$ cat src/rtl/ifmap_multicast_ctrl.sv
// Per-PE multicast snooper: captures bus words tagged for this PE (row/col or
// all-ones wildcard) into a one-entry stage and pushes them into the ifmap FIFO.
module ifmap_multicast_ctrl #(
  parameter int DATA_WIDTH    = 16,
  parameter int ROW_TAG_WIDTH = 4,
  parameter int COL_TAG_WIDTH = 5,
  parameter int CNT_WIDTH     = 16
) (
  input  logic                     clk,
  input  logic                     reset,
  input  logic                     configure,
  input  logic [ROW_TAG_WIDTH-1:0] row_id_in,
  input  logic [COL_TAG_WIDTH-1:0] col_id_in,
  input  logic                     bus_valid,
  input  logic [ROW_TAG_WIDTH-1:0] bus_row_tag,
  input  logic [COL_TAG_WIDTH-1:0] bus_col_tag,
  input  logic [DATA_WIDTH-1:0]    bus_data,
  input  logic                     bus_accept,
  output logic                     bus_ready,
  output logic [DATA_WIDTH-1:0]    ifmap,
  output logic                     push_ifmap,
  input  logic                     ifmap_fifo_full,
  output logic [CNT_WIDTH-1:0]     delivered_count
);

  typedef enum logic {
    ST_EMPTY = 1'b0,
    ST_FULL  = 1'b1
  } state_t;

  state_t                   state_q, state_d;
  logic [ROW_TAG_WIDTH-1:0] row_id_q, row_id_d;
  logic [COL_TAG_WIDTH-1:0] col_id_q, col_id_d;
  logic [DATA_WIDTH-1:0]    out_data_q, out_data_d;
  logic [CNT_WIDTH-1:0]     cnt_q, cnt_d;

  logic row_hit_s, col_hit_s, match_s, out_valid_s, push_s, slot_free_s, capture_s;

  // Tag match, handshake and output-stage control
  always_comb begin
    row_hit_s   = (bus_row_tag == row_id_q) || (bus_row_tag == {ROW_TAG_WIDTH{1'b1}});
    col_hit_s   = (bus_col_tag == col_id_q) || (bus_col_tag == {COL_TAG_WIDTH{1'b1}});
    match_s     = bus_valid & row_hit_s & col_hit_s;
    out_valid_s = (state_q == ST_FULL);
    push_s      = out_valid_s & ~ifmap_fifo_full;
    slot_free_s = ~out_valid_s | push_s;
    // slot_free_s is redundant for a legal bus_accept; it keeps a protocol
    // violation from overwriting a stalled word.
    capture_s   = bus_accept & match_s & ~configure & slot_free_s;

    bus_ready  = ~configure & (~match_s | slot_free_s);
    push_ifmap = push_s;
    ifmap      = out_data_q;

    state_d = state_q;
    case (state_q)
      ST_EMPTY: begin
        if (capture_s) state_d = ST_FULL;
        else           state_d = ST_EMPTY;
      end
      ST_FULL: begin
        if (capture_s)   state_d = ST_FULL;
        else if (push_s) state_d = ST_EMPTY;
        else             state_d = ST_FULL;
      end
      default: state_d = ST_EMPTY;
    endcase

    if (capture_s) out_data_d = bus_data;
    else           out_data_d = out_data_q;

    if (configure) begin
      row_id_d = row_id_in;
      col_id_d = col_id_in;
    end else begin
      row_id_d = row_id_q;
      col_id_d = col_id_q;
    end

    // configure wins over a same-cycle increment
    if (configure)   cnt_d = {CNT_WIDTH{1'b0}};
    else if (push_s) cnt_d = cnt_q + {{(CNT_WIDTH-1){1'b0}}, 1'b1};
    else             cnt_d = cnt_q;
  end

  assign delivered_count = cnt_q;

  // State and data registers
  always_ff @(posedge clk or negedge reset) begin
    if (!reset) begin
      state_q    <= ST_EMPTY;
      row_id_q   <= {ROW_TAG_WIDTH{1'b0}};
      col_id_q   <= {COL_TAG_WIDTH{1'b0}};
      out_data_q <= {DATA_WIDTH{1'b0}};
      cnt_q      <= {CNT_WIDTH{1'b0}};
    end else begin
      state_q    <= state_d;
      row_id_q   <= row_id_d;
      col_id_q   <= col_id_d;
      out_data_q <= out_data_d;
      cnt_q      <= cnt_d;
    end
  end

endmodule

$ cat config.mk
export PLATFORM = ihp-sg13g2
export DESIGN_NAME = ifmap_multicast_ctrl
export DESIGN_NICKNAME = d
export VERILOG_FILES = /design/src/rtl/ifmap_multicast_ctrl.sv
export SDC_FILE = /design/constraint.sdc
export NUM_CORES = 1
export LEC_CHECK = 0
export ABC_AREA = 0
export BUFFER_PORTS_ARGS = -buffer_cell sg13g2_buf_2
export CORE_ASPECT_RATIO = 1.25
export CORE_MARGIN = 24
export CORE_UTILIZATION = 54
export DETAILED_ROUTE_END_ITERATION = 12
export PLACE_DENSITY = 0.87
export REMOVE_ABC_BUFFERS = 1
export SLEW_MARGIN = 10
export SYNTH_ARGS = -nofsm -noshare
export SYNTH_HDL_FRONTEND = slang
export SYNTH_SLANG_ARGS = --single-unit
export TNS_END_PERCENT = 100
$ cat constraint.sdc
create_clock -name clk -period 2.3 [get_ports clk]
set_input_delay 0.46 -clock clk [delete_from_list [all_inputs] [get_ports clk]]
set_output_delay 0.46 -clock clk [all_outputs]
set_load 0.03 [all_outputs]
# Word-level counts from Yosys, hierarchy flattened
# Index checks and enable logic that the tools add are counted.
[classes]
reduce_logical = 3
bitwise = 13
muxes = 6
n_eq_ne = 4
add_sub_neg = 1
[op_table]
columns = ["cell", "n"]
rows = [
  ["16-bit two-way mux", 2],
  ["16-bit by 1-bit adder with 16-bit output, second input constant", 1],
  ["1-bit bitwise AND", 7],
  ["5-bit == test", 1],
  ["5-bit == test, second input constant", 1],
  ["4-bit == test", 1],
  ["4-bit == test, second input constant", 1],
  ["1-bit NOT", 4],
  ["1-bit two-way mux", 3],
  ["1-bit logical OR", 2],
  ["1-bit bitwise OR", 2],
  ["1-bit one-hot mux with 2 select lines", 1],
  ["2-bit nonzero test", 1],
]
[totals]
out_inout_bits = 34
inputBits = 40
register_bits = 42
wordCells = 32

# Logic depth before layout (Yosys ltp)
# Gate-level depths: netlist of the first run.
[logic_depth]
depth_word = 9
mapped_depth = 7
mapped_depth_nobuf = 5

# Worst setup path after synthesis of the first run
# No wires, ideal clock.
[synth_timing]
path_kind = "in2out"
startpoint = "in bus_row_tag[0]"
endpoint = "out bus_ready"
path_buffers = 0
cell_stages = 5
path_slack_ns = 0.781
required_time_ns = 1.840
arrival_time_ns = 1.059
cell_sequence = "xnor2_1 > nand4_1 > a21oi_1 > and4_2 > nor2_1"
[synth_via]
elab_chain_len = 7
word_cells_on_any_way = 8
cone_classes = "eq/ne (2); bitwise (5); reduce/logical (1)"
[synth_lines]
columns = ["item", "line_no", "text"]
rows = [
  ["start, declared", "15", "input logic [ROW_TAG_WIDTH-1:0] bus_row_tag,"],
  ["4-bit == test", "41", "row_hit_s = (bus_row_tag == row_id_q) || (bus_row_tag == {ROW_TAG_WIDTH{1'b1}});"],
  ["1-bit logical OR (*)", "41", ""],
  ["1-bit bitwise AND (*) (2 in a row)", "43", "match_s = bus_valid & row_hit_s & col_hit_s;"],
  ["1-bit NOT (*)", "51", "bus_ready = ~configure & (~match_s | slot_free_s);"],
  ["1-bit bitwise OR (*)", "51", ""],
  ["1-bit bitwise AND (*)", "51", ""],
  ["end, declared", "19", "output logic bus_ready,"],
]
# Every way passes the cells marked *; elsewhere a longest branch is shown, timed or not.

# Worst setup path in the final report of the first run
# Same ends and word-level chain as after synthesis.

==> results.json, run 1 <==
{
  "fin_crit_ns": 1.701,
  "final_core_util": 0.7239,
  "cts_root_buffer": "buf_4",
  "track_usage": 0.05799,
  "vias": 1290,
  "synth.distinct_cells": 22,
  "relSlewSlack": 0.9121,
  "finalPower_mw": 1.440,
  "initial_utilization": 0.5786,
  "worst_r2r_path_depth": 6,
  "worstPathMaxFanout": 3,
  "die_x_um": 119.2,
  "ioPinCount": 74,
  "post-route-period-util": 0.7394,
  "drt_iter0_markers": 60,
  "die_y_um": 137.0,
  "cp-startpoint": "bus_row_tag[0]",
  "grt_pass1_vias": 1420,
  "hold_viol_final": 0,
  "crit_slowest_cell": "and4_2",
  "drive_gt1_frac": 0.3455,
  "ys.flop_type": "dfrbpq_1",
  "p_leak_nw": 128.6,
  "wl_per_cell_um": 27.08,
  "overflow": 0,
  "htree_levels": 3,
  "cp-endpoint": "bus_ready",
  "drv_fanout": 0,
  "nFillCells": 268,
  "nNetsFinal": 282,
  "r2r_start": "row_id_q[0]$_DFFE_PN0P_",
  "pre_cts_ws_ns": 0.6067,
  "drv_cap": 0,
  "r2r_end": "ifmap[6]$_DFFE_PN0P_",
  "areaGrowthSynthToFinish_pct": 25.11,
  "post_cts_resized": 0,
  "setup_slack_ns": 0.5993,
  "critPathKind": "in -> out",
  "fin_skew_ns": 0.004005,
  "cts-hold-fix-buffers": 0,
  "fmax_ghz": 0.5880,
  "grt_start_max_net_pins": 9,
  "clock-sinks": 42,
  "ff_latch_area_sq_um": 2058,
  "routed_wl_um": 6662,
  "multi_input_area_sq_um": 1290,
  "ir_drop_mv": 2.343,
  "antenna_found_initial": 0,
  "path_cells": "buf_2 -> xnor2_1 -> nand4_1 -> a21oi_1 -> and4_2 -> nor2_1 -> buf_2",
  "avgSynthCellArea_sq_um": 22.64,
  "ys_seq_area_frac": 0.6019,
  "cts_tree": "built",
  "drtPass1Iterations": 4,
  "yosysWarnings": 1,
  "hpwl_um": 5594,
  "min_path_type": "reg -> reg",
  "end_kind": "output port",
  "n_antenna_cell": 0,
  "rsz0062_at_grt": "false",
  "syn-cell-area_sq_um": 3418,
  "cp_common_cell": "buf_2",
  "slew_violations": 0,
  "vias_per_cell": 5.244,
  "setup_viol": 0,
  "cts_buffer_depth": 2,
  "gp_congestion": 0.5434,
  "pwr_density_cell_nw_per_um2": 336.7,
  "timing.reg2reg.setup_slack_ns": 0.97,
  "ant_nets": 0,
  "io_buffers": 73,
  "cts_made_buffers": 9,
  "clkTransAtPathRegs_ns": 0.04,
  "clk_latency_ns": 0.22,
  "die_area_sq_um": 16320,
  "tightestPinTransition_ns": 0.2205,
  "start_kind": "primary input",
  "drc": 0,
  "fin_setup_tns_ns": 0,
  "coreArea_sq_um": 5908,
  "rows": 22,
  "status": "finished, final reports clean",
  "whs_ns": 0.3187,
  "n_tap_cell": 0,
  "grt_pass1_wl_um": 9943,
  "crit_required_ns": 1.84,
  "syn_inst": 151,
  "slowest_delay_ns": 0.21,
  "critPathArrivalTime_ns": 1.24,
  "synth-seq-cells": 42,
  "postCtsSetupBuffers": 0
}
[synth_stat cells, drive strengths merged, types with 2 or more instances]
cell type | count | area share
dfrbpq | 42 | 0.60
xor2 | 10 | 0.042
and2 | 3 | 0.0080
nand4 | 7 | 0.022
nor2b | 2 | 0.0053
buf | 5 | 0.016
and4 | 3 | 0.013
xnor2 | 15 | 0.064
inv | 3 | 0.0048
nand2 | 7 | 0.015
nor2 | 18 | 0.038
nand3 | 5 | 0.013
mux2 | 25 | 0.13
[metrics by stage]
step	instances	area, sq um
after detailed placement	231	4113
after CTS	246	4277
after global routing	246	4277
after global placement	231	4113
final	246	4277
after floorplan	146	3364
[layer usage]
metal   vias to the layer above  GRT usage  wire length [um]
Metal1                      735          -                 -
Metal2                      551     0.1553              4001
Metal3                        4    0.08383              2648
Metal4                        0          0                13
Metal5                        -          0                 0
[worst min-delay path by stage]
stage,start,end,cells after the start
after floorplan,out_valid_s$_DFF_PN0_,out_valid_s$_DFF_PN0_,2
after global placement,ifmap[9]$_DFFE_PN0P_,ifmap[9]$_DFFE_PN0P_,1
after detailed placement,ifmap[10]$_DFFE_PN0P_,ifmap[10]$_DFFE_PN0P_,1
after CTS,ifmap[12]$_DFFE_PN0P_,ifmap[12]$_DFFE_PN0P_,1
after global routing,ifmap[4]$_DFFE_PN0P_,ifmap[4]$_DFFE_PN0P_,1
final,ifmap[12]$_DFFE_PN0P_,ifmap[12]$_DFFE_PN0P_,1
[cell type report]
class | instances | share of cell area
Sequential cell | 42 | 0.4811
Inverter | 3 | 0.003818
Timing Repair Buffer | 85 | 0.1752
Clock buffer | 9 | 0.03055
Multi-Input combinational cell | 101 | 0.3017
Clock inverter | 6 | 0.007637
[registers in the layout, indices dropped and copies added, names as in the netlist]
register	count
delivered_count	16
row_id_q	4
out_valid_s	1
col_id_q	5
ifmap	16
[critical path, delay by kind of cell]
kind                   cells  cell delay [ns]
buffers and inverters      2             0.17
AND/OR/NAND/NOR            3             0.38
AO/OA/AOI/OAI              1             0.14
XOR/XNOR                   1             0.09
[logic make-up after synthesis]
family	count (synthesis)	share of synthesized area
AND/OR/NAND/NOR	49	0.1332
flip-flops	42	0.6019
XOR/XNOR	25	0.1062
multiplexers	25	0.1327
buffers and inverters	8	0.02070
AO/OA/AOI/OAI	2	0.005308
[cells in the final DEF, fill, tap and decap left out]
cell type,synthesis,routed
and2_1,3,3
buf_4,0,9
and4_1,2,2
nand3_1,5,5
xnor2_1,15,15
xor2_1,10,10
a21oi_1,1,1
nor2_1,18,18
dfrbpq_1,42,42
and3_1,1,1
nand4_1,7,7
nor4_2,1,1
buf_2,1,73
o21ai_1,1,1
nor2b_1,2,2
inv_1,3,9
or3_2,1,1
nand3b_1,1,1
buf_1,3,12
nand2_1,7,7
mux2_1,25,25
and4_2,1,1
[report_power, final]
part | switching (mW) | internal, mW
combinational | 0.0483 | 0.0514
clock | 0.160 | 0.151
sequential | 0.0108 | 1.02
Power figures use the tool's default switching activity.
==> inputs of run 2 (changes only) <==
Settings changed: ABC_AREA 0 to 1, CORE_UTILIZATION 54 to 45, PLACE_DENSITY 0.87 to 0.77.
Clock period 2.3 ns to 1.38 ns, I/O delays scaled along.
==> results.json, run 2 <==
{
  "layout_common_cells": "74 x buf_2, 36 x dfrbpq_1, 25 x inv_1, 25 x mux2_1, 21 x nor2_1",
  "min_path_type": "in -> reg",
  "fin_skew_ns": 0.004693,
  "stdcell_area_sq_um": 4431,
  "tightestPinTransition_ns": 0.2200,
  "die_y_um": 145.4,
  "die_x_um": 126.0,
  "hpwl_um": 5775,
  "drive_gt1_frac": 0.3791,
  "drv_fanout": 0,
  "cts_buffer_depth": 2,
  "clock-sinks": 42,
  "p_sw_frac": 0.1553,
  "p_sw_mw": 0.3759,
  "slew_violations": 0,
  "fmax_ghz": 0.7602,
  "critPathKind": "reg -> out",
  "worstPathMaxFanout": 3,
  "grt_pass1_vias": 1575,
  "finalPower_mw": 2.420,
  "cts_tree": "built",
  "nFillCells": 384,
  "grt_start_max_net_pins": 9,
  "clk_latency_ns": 0.23,
  "ys_seq_area_frac": 0.6019,
  "drt_iter0_markers": 95,
  "wl_per_cell_um": 24.88,
  "vias_per_cell": 5.134,
  "end_kind": "output port",
  "routed_wl_um": 6893,
  "nNetsFinal": 313,
  "synth_most_common_cell": "dfrbpq_1",
  "cts_made_buffers": 9,
  "ioPinCount": 74,
  "vias": 1422,
  "hold_viol_final": 0,
  "start_kind": "flip-flop",
  "rsz0062_at_grt": "true",
  "coreArea_sq_um": 7348,
  "yosysWarnings": 1,
  "placedCellCount": 259,
  "rows": 25,
  "syn-cell-area_sq_um": 3418,
  "fin_crit_ns": 1.315,
  "initial_utilization": 0.4652,
  "htree_levels": 3,
  "p_leak_nw": 208.0,
  "seqPwrFrac": 0.711,
  "fin_cells": 277,
  "post-route-period-util": 0.9532,
  "status": "finished, final reports clean",
  "gp_congestion": 0.5200,
  "drc": 0,
  "worst_r2r_path_depth": 10,
  "clkTransAtPathRegs_ns": 0.04,
  "ys_top_cells_by_area": "dfrbpq_1 60%, mux2_1 13%, nor2_1 4.5%",
  "pwr_density_cell_nw_per_um2": 546.1,
  "place_area_sq_um": 4204,
  "synth.largest_area_cell": "dfrbpq_1",
  "synth.distinct_cells": 25,
  "relSlewSlack": 0.9123,
  "layout_commonest_cell": "buf_2",
  "critPathArrivalTime_ns": 1.04,
  "drtPass1Iterations": 4,
  "overflow": 0,
  "power_frac_clock": 0.217,
  "syn_inst": 171,
  "n_antenna_cell": 0,
  "cts_root_buffer": "buf_4",
  "yosysTopAreaCellShare": 0.6019,
  "ir_drop_mv": 3.179,
  "whs_ns": 0.2353,
  "drv_cap": 0,
  "antenna_found_initial": 0,
  "avgSynthCellArea_sq_um": 19.99,
  "track_usage": 0.05490,
  "final_core_util": 0.6030,
  "ys.flop_type": "dfrbpq_1",
  "areaGrowthSynthToFinish_pct": 29.62,
  "io_buffers": 73,
  "grt_pass1_wl_um": 10660,
  "power_frac_comb": 0.071,
  "synth_common_cells": "42 x dfrbpq_1, 25 x mux2_1, 21 x nor2_1",
  "die_area_sq_um": 18320,
  "crit_required_ns": 1.10,
  "synth-seq-cells": 42,
  "ant_nets": 0,
  "internal_power_mw": 2.044,
  "setup_viol": 0,
  "hold_path_depth": 2,
  "n_tap_cell": 0
}
run 2: cell count changes in the layout (fill, tap and decap cells not counted), moves of 4 or more:
cell,previous run,this run
dfrbpq_1,42,36
buf_1,12,18
nor3_1,0,13
nor3_2,0,4
dfrbpq_2,0,6
xnor2_1,15,6
inv_1,9,25
buf_4,9,13
xor2_1,10,1
run 2: cell type report:
cell class                      count  area (sq um)  area share
Inverter                           20         110.7     0.02498
Timing Repair Buffer               96         860.0      0.1941
Multi-Input combinational cell    104          1228      0.2772
Sequential cell                    42          2068      0.4668
Clock inverter                      6         32.66    0.007371
Clock buffer                        9         130.6     0.02948
run 2: power groups by stage:
stage,logic [mW],clock network (mW),registers (mW)
finish,0.173,0.526,1.72
global route,0.189,0.602,1.72
CTS,0.172,0.545,1.72
detailed placement,0.171,0,1.74
global placement,0.168,0,1.74
floorplan,0.0535,0,1.76
run 2: kinds of logic (layout without fill, tap and decap cells):
kind of cell / Yosys count / count (layout) / share of synthesized area
muxes: 25 / 25 / 0.1327
and+or+nand+nor: 67 / 67 / 0.1768
buffers and inverters: 25 / 131 / 0.04406
xor gates and xnor gates: 7 / 7 / 0.02972
AOI/OAI and AO/OA: 5 / 5 / 0.01485
DFF: 42 / 42 / 0.6019
run 2: what timing repair did:
action                     4_1_cts  5_1_grt
resized for setup                3        7
setup endpoints to repair        1       19
hold buffers                     0        0
setup buffers                    1        3
gates cloned                     0        0
pin swaps                        1        2
run 2: final timing paths:
| path | slack, ns | endpoint | startpoint |
|---|---|---|---|
| max reg2reg | 0.12 | delivered_count[14]$_DFFE_PN0P_ | delivered_count[2]$_DFFE_PN0P_ |
| max | 0.06 | bus_ready | row_id_q[0]$_DFFE_PN0P_ |
| min in group asynchronous | 0.26 | delivered_count[0]$_DFFE_PN0P_ | reset |
| min reg2reg | 0.32 | ifmap[6]$_DFFE_PN0P_ | ifmap[6]$_DFFE_PN0P_ |
| min | 0.24 | col_id_q[0]$_DFFE_PN0P_ | col_id_in[0] |
| max in group asynchronous | 0.73 | ifmap[3]$_DFFE_PN0P_ | reset |
run 2: worst max-delay path: stages, from the launching register on:
cell,delay [ns]
dfrbpq_2,0.20
xnor2_1,0.09
nand4_1,0.12
nand2_1,0.05
nand2_1,0.08
a21oi_2,0.10
a21oi_2,0.07
buf_4,0.10
run 2: routing by layer:
| metal | share of wire | wire [um] | vias up | GRT usage |
|---|---|---|---|---|
| Metal4 | 0.015 | 101 | 0 | 0 |
| Metal2 | 0.57 | 3949 | 595 | 0.1465 |
| Metal3 | 0.41 | 2842 | 18 | 0.08024 |
| Metal5 | 0 | 0 | - | 0 |
| Metal1 | - | - | 809 | - |
run 2: stage by stage:
step                setup slack (ns)  setup TNS [ns]
floorplan                    -0.1890          -3.031
global placement             0.04496               0
detailed placement           0.01061               0
CTS                          0.01200               0
global route                -0.05619         -0.1432
finish                       0.06460               0
==> inputs of run 3 (changes only) <==
Settings changed: RECOVER_POWER from default to 25.
==> results.json, run 3 (synthesis results as in run 2) <==
{
  "power_frac_clock": 0.217,
  "drv_fanout": 0,
  "rsz0062_at_grt": "true",
  "min_to": "delivered_count[0]$_DFFE_PN0P_",
  "relSlewSlack": 0.9123,
  "top_layer": "Metal4",
  "clock-sinks": 42,
  "rows": 25,
  "cts-hold-fix-buffers": 0,
  "start_kind": "flip-flop",
  "tightestPinTransition_ns": 0.2200,
  "p_sw_mw": 0.3756,
  "finalPower_mw": 2.418,
  "layout_commonest_cell": "buf_2",
  "grt_pass1_wl_um": 10660,
  "drive_gt1_frac": 0.3682,
  "drtPass1Iterations": 4,
  "fin_cells": 277,
  "n_antenna_cell": 0,
  "ff_latch_area_sq_um": 2068,
  "p_sw_frac": 0.1553,
  "whs_ns": 0.2325,
  "drt_iter0_markers": 92,
  "drc": 0,
  "grt_pass1_vias": 1575,
  "gp_congestion": 0.5200,
  "crit_slowest_cell": "dfrbpq_2",
  "slew_violations": 0,
  "clk_latency_ns": 0.23,
  "ir_drop_mv": 3.176,
  "overflow": 0,
  "wl_per_cell_um": 24.84,
  "track_usage": 0.05490,
  "n_tap_cell": 0,
  "antenna_found_initial": 0,
  "vias_per_cell": 5.152,
  "vias": 1427,
  "timing.reg2reg.setup_slack_ns": 0.12,
  "drv_cap": 0,
  "cts_root_buffer": "buf_4",
  "min_path_type": "in -> reg",
  "layout_common_cells": "71 x buf_2, 36 x dfrbpq_1, 25 x inv_1, 25 x mux2_1",
  "ioPinCount": 74,
  "wl_metal3_um": 2850,
  "wl_metal2_um": 3921,
  "fin_crit_ns": 1.315,
  "post-route-period-util": 0.9532,
  "ant_nets": 0,
  "cts_made_buffers": 9,
  "power_frac_comb": 0.071,
  "slowest_delay_ns": 0.20,
  "grt_start_max_net_pins": 9,
  "end_kind": "output port",
  "placedCellCount": 259,
  "fin_skew_ns": 0.004851,
  "critPathKind": "reg -> out",
  "hpwl_um": 5775,
  "r2r_end": "delivered_count[14]$_DFFE_PN0P_",
  "die_x_um": 126.0,
  "crit_required_ns": 1.10,
  "worstPathMaxFanout": 3,
  "seqPwrFrac": 0.712,
  "fin_setup_tns_ns": 0,
  "fmax_ghz": 0.7602,
  "critPathArrivalTime_ns": 1.04,
  "wl_metal4_um": 108,
  "htree_levels": 3,
  "clkTransAtPathRegs_ns": 0.05,
  "die_area_sq_um": 18320,
  "pwr_density_cell_nw_per_um2": 546.5,
  "initial_utilization": 0.4652,
  "hold_viol_final": 0,
  "path_cells": "xnor2_1 -> nand4_1 -> nand2_1 -> nand2_1 -> a21oi_2 -> a21oi_2 -> buf_4",
  "worst_r2r_path_depth": 10,
  "nFillCells": 384,
  "coreArea_sq_um": 7348,
  "io_buffers": 73,
  "status": "finished, final reports clean",
  "cts_buffer_depth": 2,
  "hold_path_depth": 2,
  "hold_start": "configure",
  "setup_viol": 0,
  "p_leak_nw": 208.2,
  "r2r_start": "delivered_count[2]$_DFFE_PN0P_",
  "routed_wl_um": 6880,
  "multi_input_area_sq_um": 1228,
  "nNetsFinal": 313,
  "die_y_um": 145.4,
  "cts_tree": "built",
  "internal_power_mw": 2.043,
  "areaGrowthSynthToFinish_pct": 29.46
}
==> run 3: through the flow <==
stage,utilization,area (sq um),setup WS (ns)
after detailed placement,0.5721,4204,0.01061
after floorplan,-,3378,-0.1890
final,0.6022,4425,0.06462
after CTS,0.5956,4376,0.01200
after global routing,0.6022,4425,-0.05619
after global placement,0.5721,4204,0.04496
==> run 3: worst max-delay path by stage <==
stage                            start              endpoint  slack, ns
6_report       row_id_q[0]$_DFFE_PN0P_             bus_ready       0.06
5_1_grt        col_id_q[0]$_DFFE_PN0P_             bus_ready      -0.06
4_1_cts        col_id_q[0]$_DFFE_PN0P_             bus_ready       0.01
3_5_place_dp            bus_col_tag[1]  ifmap[4]$_DFFE_PN0P_       0.01
3_3_place_gp            bus_row_tag[2]  ifmap[3]$_DFFE_PN0P_       0.04
2_1_floorplan           bus_row_tag[2]  ifmap[0]$_DFFE_PN0P_      -0.19
==> run 3: what timing repair did <==
item,4_1_cts,5_1_grt
pin swaps,1,2
endpoints found under the setup margin,1,19
setup buffers,1,3
resized for setup,3,7
==> run 3: per-layer routing <==
metal	GRT usage	vias to the layer above
Metal2	0.1465	601
Metal5	0	-
Metal3	0.08024	18
Metal1	-	808
Metal4	0	0
==> run 3: final cells by class <==
| type | instances | share of cell area |
|---|---|---|
| clock buffers | 9 | 0.02952 |
| clock inverters | 6 | 0.007380 |
| inverters | 20 | 0.02501 |
| multi-input cells | 104 | 0.2776 |
| flip-flops and latches | 42 | 0.4674 |
| repair buffers | 96 | 0.1931 |
==> run 3: worst max-delay path: cells and delay by family, from the launching register on <==
family,cells,cell delay [ns]
AND/OR/NAND/NOR,3,0.25
buffers and inverters,1,0.10
XOR/XNOR,1,0.09
AO/OA/AOI/OAI,2,0.17
flip-flops,1,0.20
==> run 3: power groups by stage <==
stage	sequential (mW)	clock, mW	combinational [mW]
final	1.72	0.526	0.172
after detailed placement	1.74	0	0.171
after CTS	1.72	0.545	0.172
after global placement	1.74	0	0.168
after global routing	1.72	0.602	0.188
after floorplan	1.76	0	0.0535
